<file path="src/rtl/wb_ibex_arbiter_if.sv">
// Wishbone B4 pipelined bus bundle shared by both Ibex-side masters and the arbitrated slave.
// The master modport drives the request fields; the slave modport drives the response fields.
interface wb_if;
  logic        cyc;
  logic        stb;
  logic        we;
  logic [3:0]  sel;
  logic [31:0] adr;
  logic [31:0] dat_m;
  logic [31:0] dat_s;
  logic        ack;
  logic        err;
  logic        stall;

  modport master (output cyc, stb, we, sel, adr, dat_m, input dat_s, ack, err, stall);
  modport slave  (input cyc, stb, we, sel, adr, dat_m, output dat_s, ack, err, stall);
endinterface

</file>
<file path="src/rtl/wb_ibex_arbiter.sv">
// Two-master to one-slave Wishbone B4 pipelined arbiter for the Ibex instruction and data ports.
// Ownership is held while responses are in flight; a hold limit hands the bus over to a waiting master.
module wb_ibex_arbiter #(
  parameter bit          ROUND_ROBIN     = 1'b1,
  parameter int unsigned MAX_OUTSTANDING = 4,
  parameter int unsigned HOLD_MAX        = 16
) (
  input  logic       clk,
  input  logic       rst,
  wb_if.slave        m0_wb,
  wb_if.slave        m1_wb,
  wb_if.master       s_wb,
  output logic [1:0] gnt,
  output logic [3:0] outstanding
);

  localparam int unsigned HOLD_W   = (HOLD_MAX > 0) ? $clog2(HOLD_MAX + 1) : 1;
  localparam logic [3:0]  MAX_CNT  = 4'(MAX_OUTSTANDING);
  localparam logic [HOLD_W-1:0] HOLD_LIM = HOLD_W'(HOLD_MAX);
  localparam bit          HOLD_EN  = (HOLD_MAX != 0);

  typedef enum logic [1:0] {IDLE, OWN0, OWN1} state_t;

  state_t            state;
  state_t            state_next;
  state_t            other_state;
  logic              last;
  logic [3:0]        cnt;
  logic [HOLD_W-1:0] hold;

  logic own_cyc;
  logic own_stb;
  logic other_cyc;
  logic hold_expired;
  logic block;
  logic accept;
  logic resp_ok;
  logic resp_valid;

  // Owner / waiting-master views of the request lines
  always_comb begin
    own_cyc     = 1'b0;
    own_stb     = 1'b0;
    other_cyc   = 1'b0;
    other_state = OWN0;
    case (state)
      OWN0: begin
        own_cyc     = m0_wb.cyc;
        own_stb     = m0_wb.stb;
        other_cyc   = m1_wb.cyc;
        other_state = OWN1;
      end
      OWN1: begin
        own_cyc     = m1_wb.cyc;
        own_stb     = m1_wb.stb;
        other_cyc   = m0_wb.cyc;
        other_state = OWN0;
      end
      default: ;
    endcase
  end

  assign hold_expired = HOLD_EN && (hold >= HOLD_LIM) && other_cyc;
  assign block        = (cnt == MAX_CNT) || hold_expired;
  assign accept       = s_wb.stb && !s_wb.stall;
  assign resp_ok      = (state != IDLE) && (cnt != 4'd0);
  assign resp_valid   = resp_ok && (s_wb.ack || s_wb.err);

  assign gnt         = {state == OWN1, state == OWN0};
  assign outstanding = cnt;

  always_ff @(posedge clk or posedge rst) begin
    if (rst) state <= IDLE;
    else     state <= state_next;
  end

  // Next-state: handover only when nothing is in flight
  always_comb begin
    state_next = state;
    if (state == IDLE) begin
      if (m0_wb.cyc && m1_wb.cyc) state_next = (!ROUND_ROBIN || !last) ? OWN1 : OWN0;
      else if (m0_wb.cyc)         state_next = OWN0;
      else if (m1_wb.cyc)         state_next = OWN1;
    end else begin
      if (!own_cyc)
        state_next = ((cnt == 4'd0) && other_cyc) ? other_state : IDLE;
      else if ((cnt == 4'd0) && hold_expired)
        state_next = other_state;
      else if (!own_stb && (cnt == 4'd0) && !other_cyc)
        state_next = IDLE;
    end
  end

  // Bus mux; spurious responses (count 0) are not forwarded
  always_comb begin
    s_wb.cyc     = 1'b0;
    s_wb.stb     = 1'b0;
    s_wb.we      = 1'b0;
    s_wb.sel     = 4'h0;
    s_wb.adr     = 32'h0;
    s_wb.dat_m   = 32'h0;
    m0_wb.stall  = 1'b1;
    m0_wb.ack    = 1'b0;
    m0_wb.err    = 1'b0;
    m0_wb.dat_s  = 32'h0;
    m1_wb.stall  = 1'b1;
    m1_wb.ack    = 1'b0;
    m1_wb.err    = 1'b0;
    m1_wb.dat_s  = 32'h0;
    case (state)
      OWN0: begin
        s_wb.cyc    = m0_wb.cyc;
        s_wb.stb    = m0_wb.stb && !block;
        s_wb.we     = m0_wb.we;
        s_wb.sel    = m0_wb.sel;
        s_wb.adr    = m0_wb.adr;
        s_wb.dat_m  = m0_wb.dat_m;
        m0_wb.stall = s_wb.stall || block;
        m0_wb.ack   = s_wb.ack && resp_ok;
        m0_wb.err   = s_wb.err && resp_ok;
        m0_wb.dat_s = s_wb.dat_s;
      end
      OWN1: begin
        s_wb.cyc    = m1_wb.cyc;
        s_wb.stb    = m1_wb.stb && !block;
        s_wb.we     = m1_wb.we;
        s_wb.sel    = m1_wb.sel;
        s_wb.adr    = m1_wb.adr;
        s_wb.dat_m  = m1_wb.dat_m;
        m1_wb.stall = s_wb.stall || block;
        m1_wb.ack   = s_wb.ack && resp_ok;
        m1_wb.err   = s_wb.err && resp_ok;
        m1_wb.dat_s = s_wb.dat_s;
      end
      default: ;
    endcase
  end

  // Outstanding count; an owner dropping cyc abandons its in-flight responses
  always_ff @(posedge clk or posedge rst) begin
    if (rst) begin
      cnt <= 4'd0;
    end else if ((state != IDLE) && !own_cyc) begin
      cnt <= 4'd0;
    end else begin
      case ({accept, resp_valid})
        2'b10:   cnt <= cnt + 4'd1;
        2'b01:   cnt <= cnt - 4'd1;
        default: cnt <= cnt;
      endcase
    end
  end

  // Hold timer and last-owner memory for round-robin ties
  always_ff @(posedge clk or posedge rst) begin
    if (rst) begin
      hold <= '0;
      last <= 1'b1;
    end else begin
      if (state_next != state)
        hold <= '0;
      else if ((state != IDLE) && (hold != HOLD_LIM))
        hold <= hold + 1'b1;
      if ((state_next == OWN0) && (state != OWN0)) last <= 1'b0;
      if ((state_next == OWN1) && (state != OWN1)) last <= 1'b1;
    end
  end

endmodule

</file>
<file path="src/flat_wrapper.sv">
// flat-port wrapper written by rule: the top's interface ports become plain ports
module wb_ibex_arbiter_flat 
#(
  parameter bit          ROUND_ROBIN     = 1'b1,
  parameter int unsigned MAX_OUTSTANDING = 4,
  parameter int unsigned HOLD_MAX        = 16
)
  (clk, rst, gnt, outstanding, m0_wb_cyc, m0_wb_stb, m0_wb_we, m0_wb_sel, m0_wb_adr, m0_wb_dat_m, m0_wb_dat_s, m0_wb_ack, m0_wb_err, m0_wb_stall, m1_wb_cyc, m1_wb_stb, m1_wb_we, m1_wb_sel, m1_wb_adr, m1_wb_dat_m, m1_wb_dat_s, m1_wb_ack, m1_wb_err, m1_wb_stall, s_wb_cyc, s_wb_stb, s_wb_we, s_wb_sel, s_wb_adr, s_wb_dat_m, s_wb_dat_s, s_wb_ack, s_wb_err, s_wb_stall);
  wb_if m0_wb_i ();
  wb_if m1_wb_i ();
  wb_if s_wb_i ();
  input  logic clk;
  input  logic rst;
  output logic [1:0] gnt;
  output logic [3:0] outstanding;
  input wire logic [$bits(m0_wb_i.cyc)-1:0] m0_wb_cyc;
  input wire logic [$bits(m0_wb_i.stb)-1:0] m0_wb_stb;
  input wire logic [$bits(m0_wb_i.we)-1:0] m0_wb_we;
  input wire logic [$bits(m0_wb_i.sel)-1:0] m0_wb_sel;
  input wire logic [$bits(m0_wb_i.adr)-1:0] m0_wb_adr;
  input wire logic [$bits(m0_wb_i.dat_m)-1:0] m0_wb_dat_m;
  output wire logic [$bits(m0_wb_i.dat_s)-1:0] m0_wb_dat_s;
  output wire logic [$bits(m0_wb_i.ack)-1:0] m0_wb_ack;
  output wire logic [$bits(m0_wb_i.err)-1:0] m0_wb_err;
  output wire logic [$bits(m0_wb_i.stall)-1:0] m0_wb_stall;
  input wire logic [$bits(m1_wb_i.cyc)-1:0] m1_wb_cyc;
  input wire logic [$bits(m1_wb_i.stb)-1:0] m1_wb_stb;
  input wire logic [$bits(m1_wb_i.we)-1:0] m1_wb_we;
  input wire logic [$bits(m1_wb_i.sel)-1:0] m1_wb_sel;
  input wire logic [$bits(m1_wb_i.adr)-1:0] m1_wb_adr;
  input wire logic [$bits(m1_wb_i.dat_m)-1:0] m1_wb_dat_m;
  output wire logic [$bits(m1_wb_i.dat_s)-1:0] m1_wb_dat_s;
  output wire logic [$bits(m1_wb_i.ack)-1:0] m1_wb_ack;
  output wire logic [$bits(m1_wb_i.err)-1:0] m1_wb_err;
  output wire logic [$bits(m1_wb_i.stall)-1:0] m1_wb_stall;
  output wire logic [$bits(s_wb_i.cyc)-1:0] s_wb_cyc;
  output wire logic [$bits(s_wb_i.stb)-1:0] s_wb_stb;
  output wire logic [$bits(s_wb_i.we)-1:0] s_wb_we;
  output wire logic [$bits(s_wb_i.sel)-1:0] s_wb_sel;
  output wire logic [$bits(s_wb_i.adr)-1:0] s_wb_adr;
  output wire logic [$bits(s_wb_i.dat_m)-1:0] s_wb_dat_m;
  input wire logic [$bits(s_wb_i.dat_s)-1:0] s_wb_dat_s;
  input wire logic [$bits(s_wb_i.ack)-1:0] s_wb_ack;
  input wire logic [$bits(s_wb_i.err)-1:0] s_wb_err;
  input wire logic [$bits(s_wb_i.stall)-1:0] s_wb_stall;
  assign m0_wb_i.cyc = m0_wb_cyc;
  assign m0_wb_i.stb = m0_wb_stb;
  assign m0_wb_i.we = m0_wb_we;
  assign m0_wb_i.sel = m0_wb_sel;
  assign m0_wb_i.adr = m0_wb_adr;
  assign m0_wb_i.dat_m = m0_wb_dat_m;
  assign m0_wb_dat_s = m0_wb_i.dat_s;
  assign m0_wb_ack = m0_wb_i.ack;
  assign m0_wb_err = m0_wb_i.err;
  assign m0_wb_stall = m0_wb_i.stall;
  assign m1_wb_i.cyc = m1_wb_cyc;
  assign m1_wb_i.stb = m1_wb_stb;
  assign m1_wb_i.we = m1_wb_we;
  assign m1_wb_i.sel = m1_wb_sel;
  assign m1_wb_i.adr = m1_wb_adr;
  assign m1_wb_i.dat_m = m1_wb_dat_m;
  assign m1_wb_dat_s = m1_wb_i.dat_s;
  assign m1_wb_ack = m1_wb_i.ack;
  assign m1_wb_err = m1_wb_i.err;
  assign m1_wb_stall = m1_wb_i.stall;
  assign s_wb_cyc = s_wb_i.cyc;
  assign s_wb_stb = s_wb_i.stb;
  assign s_wb_we = s_wb_i.we;
  assign s_wb_sel = s_wb_i.sel;
  assign s_wb_adr = s_wb_i.adr;
  assign s_wb_dat_m = s_wb_i.dat_m;
  assign s_wb_i.dat_s = s_wb_dat_s;
  assign s_wb_i.ack = s_wb_ack;
  assign s_wb_i.err = s_wb_err;
  assign s_wb_i.stall = s_wb_stall;
  wb_ibex_arbiter #(.ROUND_ROBIN(ROUND_ROBIN), .MAX_OUTSTANDING(MAX_OUTSTANDING), .HOLD_MAX(HOLD_MAX)) u_core (.clk(clk), .rst(rst), .m0_wb(m0_wb_i), .m1_wb(m1_wb_i), .s_wb(s_wb_i), .gnt(gnt), .outstanding(outstanding));
endmodule
</file>
<file path="config.mk">
export PLATFORM = asap7
export DESIGN_NAME = wb_ibex_arbiter_flat
export DESIGN_NICKNAME = d
export VERILOG_FILES = /design/src/rtl/wb_ibex_arbiter_if.sv /design/src/rtl/wb_ibex_arbiter.sv /design/src/flat_wrapper.sv
export SDC_FILE = /design/constraint.sdc
export NUM_CORES = 1
export LEC_CHECK = 0
export BUFFER_PORTS_ARGS = -buffer_cell BUFx2_ASAP7_75t_R
export CORE_MARGIN = 2
export CORE_UTILIZATION = 25
export CORNER = WC
export DETAILED_ROUTE_END_ITERATION = 7
export PLACE_DENSITY = 0.73
export SETUP_SLACK_MARGIN = 2.0
export SLEW_MARGIN = 20
export SYNTH_ARGS = -nofsm -noshare
export SYNTH_HDL_FRONTEND = slang
export SYNTH_SLANG_ARGS = --single-unit
</file>
<file path="constraint.sdc">
# times in ps, capacitances in fF
create_clock -name clk -period 720 [get_ports clk]
set_input_delay 72 -clock clk [delete_from_list [all_inputs] [get_ports clk]]
set_output_delay 72 -clock clk [all_outputs]
set_load 3 [all_outputs]
</file>
Word-level counts from Yosys, hierarchy flattened
Index checks and enable logic that the tools add are counted.

word-level totals
  output and inout bits = 147
  logic and storage cells = 83
  register bits after elaboration = 12

cells by class
  multiplexer cells = 32
  reductions and logical operators = 32
  magnitude comparators = 1
  equal/unequal tests = 11
  add/subtract/negate cells = 3

operator list
  cell                   number
  $pmux W32 S2           2
  $mux W32               2
  $mux W2                10
  $logic_and A1 B1 Y1    17
  $pmux W4 S2            2
  $mux W5                2
  $pmux W1 S2            5
  $mux W1                8
  $eq A2 B1 Y1 const B   3
  $eq A2 B2 Y1 const B   3
  $reduce_bool A2 Y1     3
  $add A5 B1 Y5 const B  1
  $ge A5 B5 Y1 const B   1
  $logic_not A1 Y1       5
  $ne A5 B5 Y1 const B   1
  $add A4 B1 Y4 const B  1
  $eq A4 B3 Y1 const B   1
  $logic_not A4 Y1       1
  $mux W4                1
  $reduce_bool A4 Y1     1
  $sub A4 B1 Y4 const B  1
  $logic_or A1 B1 Y1     3
  $reduce_bool A3 Y1     1
  $logic_not A2 Y1       1
  3 further kinds        3

Longest topological paths before layout
Gate-level depths: netlist of the first run.

  word-level depth = 13
  depth in mapped cells = 11

Worst setup path after synthesis of the first run
No wires, ideal clock.

  kind = register -> register
  start = register u_core.state[0]
  end = register u_core.cnt[1] (netlist: u_core.outstanding[1])
  data arrival time = 506.2 ps
  period minus slack after synthesis = 538.7 ps
  setup time = 32.5 ps
  data required time = 687.5 ps
  cell stages (with the launch flop) = 12
  path slack = 181.3 ps
  cell sequence = DFFASRHQNx1 -> BUFx6f -> AND2x4 -> AO22x2 -> AO221x1 -> OAI21x1 -> INVx1 -> FAx1 -> INVx1 -> AO21x1 -> OA211x2 -> BUFx6f

on the way
  longest elaborated chain between the ends = 11
  elaborated cells between the ends (all ways) = 21

RTL lines
  what                                                 line                                            text
  start: declaration                                   wb_ibex_arbiter.sv:24                           state_t state;
  start signal: assignment                             wb_ibex_arbiter.sv:74                           else state <= state_next;
  $eq A2 B2 Y1 / $eq A2 B1 Y1 (equally long branches)  wb_ibex_arbiter.sv:46, wb_ibex_arbiter.sv:110
  $pmux W1 S2                                          wb_ibex_arbiter.sv:46                           case (state)
  $logic_and A1 B1 Y1                                  wb_ibex_arbiter.sv:63                           assign hold_expired = HOLD_EN && (hold >= HOLD_LIM) && other_cyc;
  $logic_or A1 B1 Y1                                   wb_ibex_arbiter.sv:64                           assign block = (cnt == MAX_CNT) || hold_expired;
  $logic_not A1 Y1                                     wb_ibex_arbiter.sv:113, wb_ibex_arbiter.sv:125
  $logic_and A1 B1 Y1 (on tied branches)               wb_ibex_arbiter.sv:125, wb_ibex_arbiter.sv:113
  $pmux W1 S2                                          wb_ibex_arbiter.sv:110                          case (state)
  $logic_and A1 B1 Y1                                  wb_ibex_arbiter.sv:65                           assign accept = s_wb.stb && !s_wb.stall;
  $eq A2 B1 Y1 / $eq A2 B2 Y1 (equally long branches)  wb_ibex_arbiter.sv:146                          case ({accept, resp_valid})
  $pmux W4 S2                                          wb_ibex_arbiter.sv:146
  $mux W4                                              wb_ibex_arbiter.sv:143                          end else if ((state != IDLE) && !own_cyc) begin
  end signal: assignment                               wb_ibex_arbiter.sv:147                          2'b10: cnt <= cnt + 4'd1;
  end signal: assignment                               wb_ibex_arbiter.sv:148                          2'b01: cnt <= cnt - 4'd1;
  end signal: assignment                               wb_ibex_arbiter.sv:149                          default: cnt <= cnt;
  end: declaration                                     wb_ibex_arbiter.sv:28                           logic [3:0] cnt;

Several ways; a longest one is shown, not always the timed one.
A chain may end at the register's enable or synchronous reset.

Final worst setup path of the first run
  start = register u_core.state[0]
  end = output s_wb_dat_m[11]

on the way
  longest elaborated chain between the ends = 2
  elaborated cells between the ends (all ways) = 3

RTL lines
  what                                                 line                    text
  $eq A2 B2 Y1 / $eq A2 B1 Y1 (equally long branches)  wb_ibex_arbiter.sv:110
  $pmux W32 S2 (*)                                     wb_ibex_arbiter.sv:110
  end: declaration                                     flat_wrapper.sv:41      output wire logic [$bits(s_wb_i.dat_m)-1:0] s_wb_dat_m;

Every way passes the cells marked *; elsewhere a longest branch is shown, timed or not.

==> results by group, run 1 <==
Run status
  • Outcome: finished, final reports clean

Final layout
  • Final net count: 781
  • Area delta synth->final: 77.7%
  • Commonest non-fill, non-tap cells in the layout: BUFx2 (330), AND3x1 (77), AO22x1 (71)
  • Most common cell after layout, fill and taps aside: BUFx2
  • Area of the multi-input gates: 24.2 sq um
  • Share of cells above drive strength 1: 58.7%
  • # diodes: 0
  • Fill cells: 653
  • Final core utilization: 45.9%
  • Register Area: 4.55 sq um

Floorplan
  • Core area: 124 sq um
  • Die Y: 15.3 um
  • IO Pins: 326
  • Die W: roughly 15 um
  • Starting Density: 25.8%
  • FP Rows: 41
  • Die ar.: 235 sq um

Power and ir drop
  • Gate power share: 88.7%
  • Static leakage: 702 nW
  • Clock group share of total power: 4.4%
  • Sw Pwr: 0.189 mW
  • Share of total power in sequential cells: ~6.9%
  • Peak VDD IR: 0.00280 V
  • Int Pwr: 0.152 mW
  • Switching Fraction: 55.2%
  • P per Cell Area: between 5000 and 6000 nW/um^2

Placed design
  • DP Wirelength: between 1500 and 2000 um
  • GP Congestion: approximately 0.57
  • Port-buffer cells: 325

Global route
  • Grt peak-use layer: M3
  • First-pass GRT wire length: 2740 um
  • M3 Track Usage GR: 17.6%
  • M4 Usage GRT: 5.74%
  • Largest net degree at the start of global routing: 77
  • Total global-route track usage: 9.34%
  • M2 usage: 16.8%
  • Vias in the first global route: about 4400
  • Gr ovfl total: 0

Synth
  • Ys async rst share: 100%
  • Complex-gate fraction of the synthesized area: 39.0%
  • Top_reg_cell synth: DFFASRHQNx1
  • Yosys reg bits: 12
  • Seq/Total Area, Yosys: 14.2%
  • Synthesized area per cell: 0.112 sq um
  • Simple logic cell fraction of the synthesized area: 35.2%
  • Adder-Cell Fraction of Synth Area: 0.635%
  • Ys Warns: 1
  • Largest family of logic cells by synthesized area: compound AO/OA/AOI/OAI gates
  • Xor and xnor area share after synthesis: 0.499%
  • Post-synthesis cell area: 32.1 sq um
  • Synth Instances: approximately 290
  • Synth cell types: 33

STA
  • Worst Skew: 3.13 ps
  • Final period utilization: about 82%
  • Fmax: 1.70 GHz
  • Final setup fails: 0
  • Rel. slew slack: 23.2%
  • Min cycle time layout: between 500 and 600 ps
  • Setup Total Neg Slack: 0 ps
  • Final slew viol count: 0
  • Worst Tran Pin Value: 246 ps
  • Endpoints failing hold: 0
  • RSZ-0062 raised after global routing: false

Routing
  • WL per Instance: approximately 2.9 um
  • Total wire length: around 2000 um
  • Via-to-Cell Ratio: around 6.9
  • Residual DRC: 0
  • DR iter-0 viols: 164
  • Post-route ant nets: 0
  • Detailed-route via count: around 4700
  • First-pass iteration count of the detailed router: 4

CTS
  • Hold-fix buffer count after cts: 0
  • Cts repair resizes: 0
  • Worst-Skew Late Latency: 70 ps
  • CTS Root Cell: BUFx4
  • CTS Sinks: 12
  • CTS buffer count: 3
  • Maximum root-to-sink buffer count: 2
  • H-tree depth: 1
  • Post-CTS setup buffers: 0
  • CTS clk-pin slew, worst paths: around 27 ps
  • CTS tree: done

Critical path
  • Crit path top cell by count: BUFx2
  • Slowest stage cell on the critical path: DFFASRHQNx1
  • CP required: 648 ps
  • CP cell instances: BUFx2 > AND2x2 > BUFx3 > AO22x1 > BUFx2
  • Crit. End Element: output port
  • CP Launch Type: register
  • CP arrival: 517 ps
  • Critical Path Fanout Max: 74
  • CP max stage delay: ~120 ps
  • Crit Path Class: register to output port

Hold path
  • Worst hold-check path type: input pin to async pin

Flow run
  • Max-cap viol count: 0
[power by group through the flow]
stage,sequential [mW],clock (mW),combinational [mW]
CTS,0.0235,0.0152,0.305
floorplan,0.0218,0,0.213
finish,0.0235,0.0151,0.303
global route,0.0240,0.0158,0.317
global placement,0.0236,0,0.302
detailed placement,0.0239,0,0.305
[registers in the layout (all words and copies together), names as in the netlist]
register and count:
u_core.outstanding 4, u_core.state 2, u_core.hold 5, u_core.last 1
[area by class of cell]
cell class                 count  area share [%]
tie                           12           0.919
sequential                    12            7.97
clock buffer                   4           0.842
timing repair buffer         332            42.4
inverter                      16            1.28
tap                           82            4.19
multi-input combinational    224            42.4
[final timing paths]
check / from / endpoint / slack [ps] / cells past startpoint
max: u_core.state[0]$_DFF_PP0_ / s_wb_dat_m[11] / 131 / 5
min: rst / u_core.outstanding[3]$_DFFE_PP0P_ / 44 / 2
max reg2reg: u_core.state[1]$_DFF_PP0_ / u_core.outstanding[2]$_DFFE_PP0P_ / 146 / 9
min reg2reg: u_core.hold[1]$_DFFE_PP0P_ / u_core.hold[1]$_DFFE_PP0P_ / 113 / 2
max in group asynchronous: rst / u_core.last$_DFFE_PP1P_ / 594 / 2
min in group clk: m0_wb_cyc / u_core.state[0]$_DFF_PP0_ / 78 / 4
[cells in the mapped netlist, types with 3 or more instances]
cell,number,share of area (%)
INVx1,15,2.0
AND4x1,8,2.5
DFFASRHQNx1,12,14
NOR2x1,3,0.82
AO22x1,71,29
AO21x1,10,2.7
BUFx2,32,7.3
AND3x1,77,21
OR3x1,10,2.7
AND2x2,6,1.6
NAND2x1,11,3.0
OAI21x1,4,1.5
[routing by layer]
metal  wire length [um]  part of all wire, %
M7                    0                    0
M6                    0                    0
M5                  268                   13
M4                  365                   18
M3                  812                   41
M2                  552                   28
[worst max-delay path: cells and delay by family (launching register included)]
kind,cells,cell delay (ps)
flip-flops,1,119
AND/OR/NAND/NOR,1,45
buffers and inverters,3,180
AO/OA/AOI/OAI,1,74
[per-stage QoR]
step	total power, mW	worst slack (ps)	area [sq um]	hold WS (ps)	cells
final	0.342	131	57.1	43.9	682
after global routing	0.357	115	57.1	48.5	682
after detailed placement	0.329	146	56.6	112	678
after CTS	0.344	137	57.1	42.7	682
after floorplan	0.235	181	32.6	83.5	298
after global placement	0.325	156	56.6	110	678
[cells by family (layout without fill, tap and decap cells)]
family / after synthesis / after routing
flops: 12 / 12
buf+inv: 50 / 352
compound gates: 98 / 98
xor+xnor: 1 / 1
other cells: 1 / 12
simple gates: 124 / 124
fa+ha+maj: 1 / 1
(Power assumes the default switching activity.)
==> inputs of run 2 (changes only) <==
==> constraint.sdc (replaced) <==
# times in ps, capacitances in fF
create_clock -name clk -period 580 [get_ports clk]
set_input_delay 58 -clock clk [delete_from_list [all_inputs] [get_ports clk]]
set_output_delay 58 -clock clk [all_outputs]
set_load 3 [all_outputs]
==> run 2 against run 1 <==
Against the previous run: clock-buffer cell count down 1; combinational power up 24%; final cell count up 0.15%; sequential cell count unchanged; first-iteration DRC count up 43%; hold slack worse by 15 ps; die area unchanged.
==> results by group, run 2 (synthesized netlist as in run 1, its figures left out) <==
Routing
  • M3 Routed Length: 789 um (-2.8%)
  • Via-to-Cell Ratio: 6.87 (-0.23%)
  • Detailed-route via count: 4693 (-0.085%)
  • First-pass iteration count of the detailed router: 4 (unchanged)
  • Post-route ant nets: 0 (unchanged)
  • DR iter-0 viols: 235 (+43%)
  • M4 WL post-DR: 343 um (-6.0%)
  • Residual DRC: 0 (unchanged)
  • DRT M2 WL: 559 um (+1.3%)
  • Total wire length: 1950 um (-2.4%)
  • WL per Instance: 2.86 um (-2.5%)

STA
  • Setup Total Neg Slack: 0 ps (unchanged)
  • RSZ-0062 raised after global routing: false
  • Worst Skew: 3.19 ps (+0.0558 ps)
  • Fmax: 1.79 GHz
  • Final slew viol count: 0 (unchanged)
  • Fin Hold WS: 29.3 ps (-14.6 ps)
  • Endpoints failing hold: 0 (unchanged)
  • Worst Tran Pin Value: 225 ps (-21.1 ps)
  • Final WS setup: 22.7 ps (-109 ps)
  • Rel. slew slack: 29.8% (+6.6 points)
  • Final setup fails: 0 (unchanged)
  • Final period utilization: 96.1%
  • Min cycle time layout: 557 ps

Floorplan
  • Die ar.: 235 sq um (unchanged)
  • IO Pins: 326 (unchanged)
  • Die W: 15.3 um (unchanged)
  • FP Rows: 41 (unchanged)
  • Starting Density: 25.8% (unchanged)
  • Die Y: 15.3 um (unchanged)
  • Core area: 124 sq um (unchanged)

Final layout
  • # diodes: 0 (unchanged)
  • Final net count: 783 (+0.26%)
  • Most common cell after layout, fill and taps aside: BUFx2
  • Max FFs per register: 5 (unchanged)
  • Commonest non-fill, non-tap cells in the layout: BUFx2 (332), AND3x1 (77), AO22x1 (71)
  • Share of cells above drive strength 1: 58.7% (+0.069 points)
  • Fill cells: 643 (-1.5%)
  • Top reg by flops: u_core.hold
  • Area delta synth->final: 77.7% (unchanged)

Global route
  • Vias in the first global route: 4289 (-1.6%)
  • Total global-route track usage: 9.11% (-0.23 points)
  • Largest net degree at the start of global routing: 75 (-2.6%)
  • Gr ovfl total: 0 (unchanged)
  • First-pass GRT wire length: 2680 um (-2.1%)

Hold path
  • Worst hold-check path type: input pin to async pin

CTS
  • Hold-fix buffer count after cts: 0 (unchanged)
  • Cts repair resizes: 0 (unchanged)
  • CTS Root Cell: BUFx4
  • Post-CTS setup buffers: 0 (unchanged)
  • CTS Sinks: 12 (unchanged)
  • CTS clk-pin slew, worst paths: 25 ps (-2 ps)
  • Maximum root-to-sink buffer count: 2 (unchanged)
  • H-tree depth: 1 (unchanged)
  • CTS tree: done
  • CTS buffer count: 3 (unchanged)
  • Worst-Skew Late Latency: 70 ps (about the same)

Critical path
  • Slowest stage cell on the critical path: DFFASRHQNx1
  • CP Launch Type: register
  • CP Buf/Inv Count: 3 (unchanged)
  • Critical Path Fanout Max: 73 (-1.4%)
  • Delay-heaviest family, CP: buffers and inverters
  • Crit Path Class: register to output port
  • CP cell instances: INVx2 > AND2x2 > BUFx3 > AO22x1 > BUFx2
  • Crit. End Element: output port
  • CP arrival: 499 ps (-17 ps)
  • CP max stage delay: 117 ps (-2 ps)
  • CP required: 522 ps (-126 ps)

Flow run
  • Max-cap viol count: 0 (unchanged)

Placed design
  • DP Wirelength: 1730 um (-1.5%)
  • Port-buffer cells: 325 (unchanged)
  • GP Congestion: 0.580 (+0.98%)
  • Setup WS pre-CTS: 41.4 ps (-104 ps)

Run status
  • Outcome: finished, final reports clean

Power and ir drop
  • Pwr Total: 0.418 mW (+22%)
  • Static leakage: 702 nW (about the same)
  • P per Cell Area: 7330 nW/um^2 (+22%)
  • Peak VDD IR: 0.00356 V (+27%)
run 2: report_power, final:
| part | switching [mW] | total (mW) | internal [mW] |
|---|---|---|---|
| Sequential | 0.00583 | 0.0279 | 0.0220 |
| Clock | 0.00628 | 0.0136 | 0.00727 |
| Combinational | 0.221 | 0.377 | 0.156 |
run 2: worst paths after layout:
| check | slack (ps) | from | end | cells past startpoint |
|---|---|---|---|---|
| min in group clk | 62 | m0_wb_cyc | u_core.state[0]$_DFF_PP0_ | 4 |
| setup reg to reg | 34 | u_core.state[0]$_DFF_PP0_ | u_core.hold[2]$_DFFE_PP0P_ | 7 |
| hold / removal | 29 | rst | u_core.hold[3]$_DFFE_PP0P_ | 2 |
| max in group asynchronous | 473 | rst | u_core.last$_DFFE_PP1P_ | 2 |
| setup / recovery | 23 | u_core.state[0]$_DFF_PP0_ | s_wb_adr[18] | 5 |
| hold reg to reg | 113 | u_core.hold[3]$_DFFE_PP0P_ | u_core.hold[3]$_DFFE_PP0P_ | 2 |
run 2: area by class of cell:
class | instances | area, sq um | share of cell area [%]
repair buffers | 334 | 24.4 | 42.7
multi-input cells | 224 | 24.2 | 42.4
flip-flops and latches | 12 | 4.55 | 7.97
well taps | 82 | 2.39 | 4.19
inverters | 16 | 0.729 | 1.28
tie cells | 12 | 0.525 | 0.919
clock buffers | 3 | 0.306 | 0.536
run 2: worst reg2reg max path: cells and delay by family, from the launching register on:
family | cells | stage delay, ps
simple gates | 4 | 203
buf+inv | 1 | 125
compound gates | 2 | 78
flops | 1 | 111
run 2: through the flow:
stage | cell area (sq um) | instances | utilization, %
after floorplan | 32.6 | 298 | -
after global placement | 56.8 | 680 | 45.7
after detailed placement | 56.8 | 680 | 45.7
after CTS | 57.1 | 683 | 45.9
after global routing | 57.1 | 683 | 45.9
final | 57.1 | 683 | 45.9
run 2: routing by layer:
| metal | GRT usage (%) | vias up | part of all wire [%] |
|---|---|---|---|
| M6 | 0 | 0 | 0 |
| M5 | 5.93 | 0 | 13 |
| M7 | 0 | - | 0 |
| M1 | - | 1720 | - |
| M4 | 5.72 | 183 | 18 |
| M3 | 17.1 | 514 | 40 |
| M2 | 16.4 | 2276 | 29 |
==> inputs of run 3 (changes only) <==
--- a/config.mk
+++ b/config.mk
@@ -7,10 +7,11 @@
 export LEC_CHECK = 0
 export BUFFER_PORTS_ARGS = -buffer_cell BUFx2_ASAP7_75t_R
 export CORE_MARGIN = 2
-export CORE_UTILIZATION = 25
+export CORE_UTILIZATION = 35
 export CORNER = WC
+export CTS_CLUSTER_DIAMETER = 8
 export DETAILED_ROUTE_END_ITERATION = 7
-export PLACE_DENSITY = 0.73
+export PLACE_DENSITY = 0.93
 export SETUP_SLACK_MARGIN = 2.0
 export SLEW_MARGIN = 20
 export SYNTH_ARGS = -nofsm -noshare
==> run 3 against run 2 <==
Against the previous run: global-route usage up 3.0 points; worst setup slack lost 8.8 ps; sequential share of layout area hardly changed; wire length grew 5.7%; critical path depth up 4; total power grew 1.5%; clock-buffer cell count rose by 1; largest power group unchanged.
==> results by group, run 3 (synthesized netlist as in run 1, its figures left out) <==
Placed design
  • Placed cell areas: 56.5 sq um (-0.54%)
  • Port-buffer cells: 325 (unchanged)
  • Placed cell count: 667 (-1.9%)
  • Setup WS pre-CTS: 20.3 ps (-21.1 ps)
  • DP Wirelength: 1810 um (+5.2%)
  • GP Congestion: 0.583 (+0.55%)

CTS
  • CTS Root Cell: BUFx2
  • CTS buffer count: 3 (unchanged)
  • CTS Sinks: 12 (unchanged)
  • CTS clk-pin slew, worst paths: 37 ps (+11 ps)
  • Maximum root-to-sink buffer count: 2 (unchanged)
  • CTS tree: done
  • Worst-Skew Late Latency: 62 ps (-8 ps)
  • H-tree depth: 1 (unchanged)

STA
  • Rel. slew slack: 42.7% (+13 points)
  • Worst Skew: 3.99 ps (+0.797 ps)
  • Fin Hold WS: 30.5 ps (+1.20 ps)
  • Final slew viol count: 0 (unchanged)
  • Worst Tran Pin Value: 183 ps (-41.3 ps)
  • Min cycle time layout: 566 ps (+8.85 ps)
  • Endpoints failing hold: 0 (unchanged)
  • Final period utilization: 97.6% (+1.5 points)
  • RSZ-0062 raised after global routing: false
  • Fmax: 1.77 GHz (-1.6%)
  • Final WS setup: 13.8 ps (-8.85 ps)
  • Final setup fails: 0 (unchanged)
  • Setup Total Neg Slack: 0 ps (unchanged)

Floorplan
  • FP Rows: 34 (-17%)
  • Die W: 13.6 um (-11%)
  • Starting Density: 36.8% (+11 points)
  • IO Pins: 326 (unchanged)
  • Core area: 87.2 sq um (-30%)
  • Die Y: 13.6 um (-11%)
  • Die ar.: 184 sq um (-22%)

Global route
  • Total global-route track usage: 12.1% (+3.0 points)
  • Largest net degree at the start of global routing: 77 (+2.7%)
  • Gr ovfl total: 0 (unchanged)
  • Vias in the first global route: 4270 (-0.44%)
  • First-pass GRT wire length: 2740 um (+2.1%)

Critical path
  • Critical Path Fanout Max: 8 (-89%)
  • CP max stage delay: 134 ps (+18 ps)
  • CP arrival: 601 ps (+102 ps)
  • CP Launch Type: register
  • CP Buf/Inv Count: 1 (-2)
  • Slowest stage cell on the critical path: DFFASRHQNx1
  • Crit Path Class: register to register
  • Delay-heaviest family, CP: compound AO/OA/AOI/OAI gates
  • Crit. End Element: register
  • CP cell instances: AND2x4 > AO22x2 > AO221x2 > OAI21x1 > INVx1 > FAx1 > OR4x1 > AND4x1 > AO21x1
  • CP required: 615 ps (+93 ps)

Routing
  • WL per Instance: 3.07 um (+7.3%)
  • M3 Routed Length: 897 um (+14%)
  • DRT M2 WL: 526 um (-5.9%)
  • Detailed-route via count: 4838 (+3.1%)
  • DR iter-0 viols: 155 (-34%)
  • Post-route ant nets: 0 (unchanged)
  • First-pass iteration count of the detailed router: 4 (unchanged)
  • Via-to-Cell Ratio: 7.19 (+4.6%)
  • M4 WL post-DR: 359 um (+4.7%)
  • Total wire length: 2060 um (+5.7%)
  • Residual DRC: 0 (unchanged)

Final layout
  • Final net count: 786 (+0.38%)
  • Max FFs per register: 5 (unchanged)
  • Area delta synth->final: 77.5%
  • Most common cell after layout, fill and taps aside: BUFx2
  • Layout Cells excl Fill: 673 (-1.5%)
  • Share of cells above drive strength 1: 59.2% (+0.44 points)
  • Commonest non-fill, non-tap cells in the layout: BUFx2 (338), AND3x1 (77), AO22x1 (71)
  • # diodes: 0 (unchanged)
  • Top reg by flops: u_core.hold
  • Final core utilization: 65.4% (+19 points)
  • Final Cell Area: 57.1 sq um (-0.10%)

Run status
  • Outcome: finished, final reports clean

Flow run
  • Max-cap viol count: 0 (unchanged)

Power and ir drop
  • P per Cell Area: 7450 nW/um^2 (+1.6%)
  • Static leakage: 709 nW (+0.99%)
  • Peak VDD IR: 0.00264 V (-26%)
  • Pwr Total: 0.425 mW (+1.5%)

Hold path
  • Worst hold-check path type: input pin to async pin
## run 3: cell count changes in the layout (fill, tap and decap cells not counted), sizes merged
cell | previous run | this run
BUF | 337 | 341
## run 3: cell type report
type	count	area, sq um
inverters	16	0.729
well taps	68	1.98
clock buffers	4	0.394
flip-flops and latches	12	4.55
tie cells	12	0.525
repair buffers	337	24.7
multi-input cells	224	24.2
fillers	450	30.2
## run 3: final timing paths
path                       cells past startpoint                           endpoint                       start  slack, ps
setup / recovery                               9  u_core.outstanding[2]$_DFFE_PP0P_   u_core.state[0]$_DFF_PP0_         14
hold / removal                                 2         u_core.hold[2]$_DFFE_PP0P_                         rst         30
setup reg to reg                               9  u_core.outstanding[2]$_DFFE_PP0P_   u_core.state[0]$_DFF_PP0_         14
hold reg to reg                                2         u_core.hold[1]$_DFFE_PP0P_  u_core.hold[1]$_DFFE_PP0P_        114
max in group asynchronous                      2            u_core.last$_DFFE_PP1P_                         rst        467
min in group clk                               4          u_core.state[0]$_DFF_PP0_                   m0_wb_cyc         65
## run 3: timing repair
item / CTS / global route
setup buffers: 0 / 2
hold endpoints to repair: 0 / 0
setup endpoints to repair: 0 / 1
hold buffers: 0 / 0
resized for setup: 0 / 1
## run 3: worst register-to-register path: cells and delay by family, from the launching register on
family	cells	stage delay [ps]
AOI/OAI and AO/OA	4	182
adders and majority gates	1	52
buffers and inverters	1	29
DFF	1	134
and+or+nand+nor	3	143
## run 3: report_power, final
part           internal, mW  switching [mW]
logic                 0.157           0.223
clock network       0.00864         0.00673
registers            0.0220         0.00717
total                 0.188           0.237
## run 3: metal layers
metal | global-route usage (%) | part of all wire, % | vias up
M1 | - | - | 1727
M3 | 23.9 | 43 | 566
M2 | 19.8 | 25 | 2327
M4 | 8.04 | 17 | 218
M6 | 0 | 0 | 0
M7 | 0 | 0 | -
M5 | 8.26 | 14 | 0
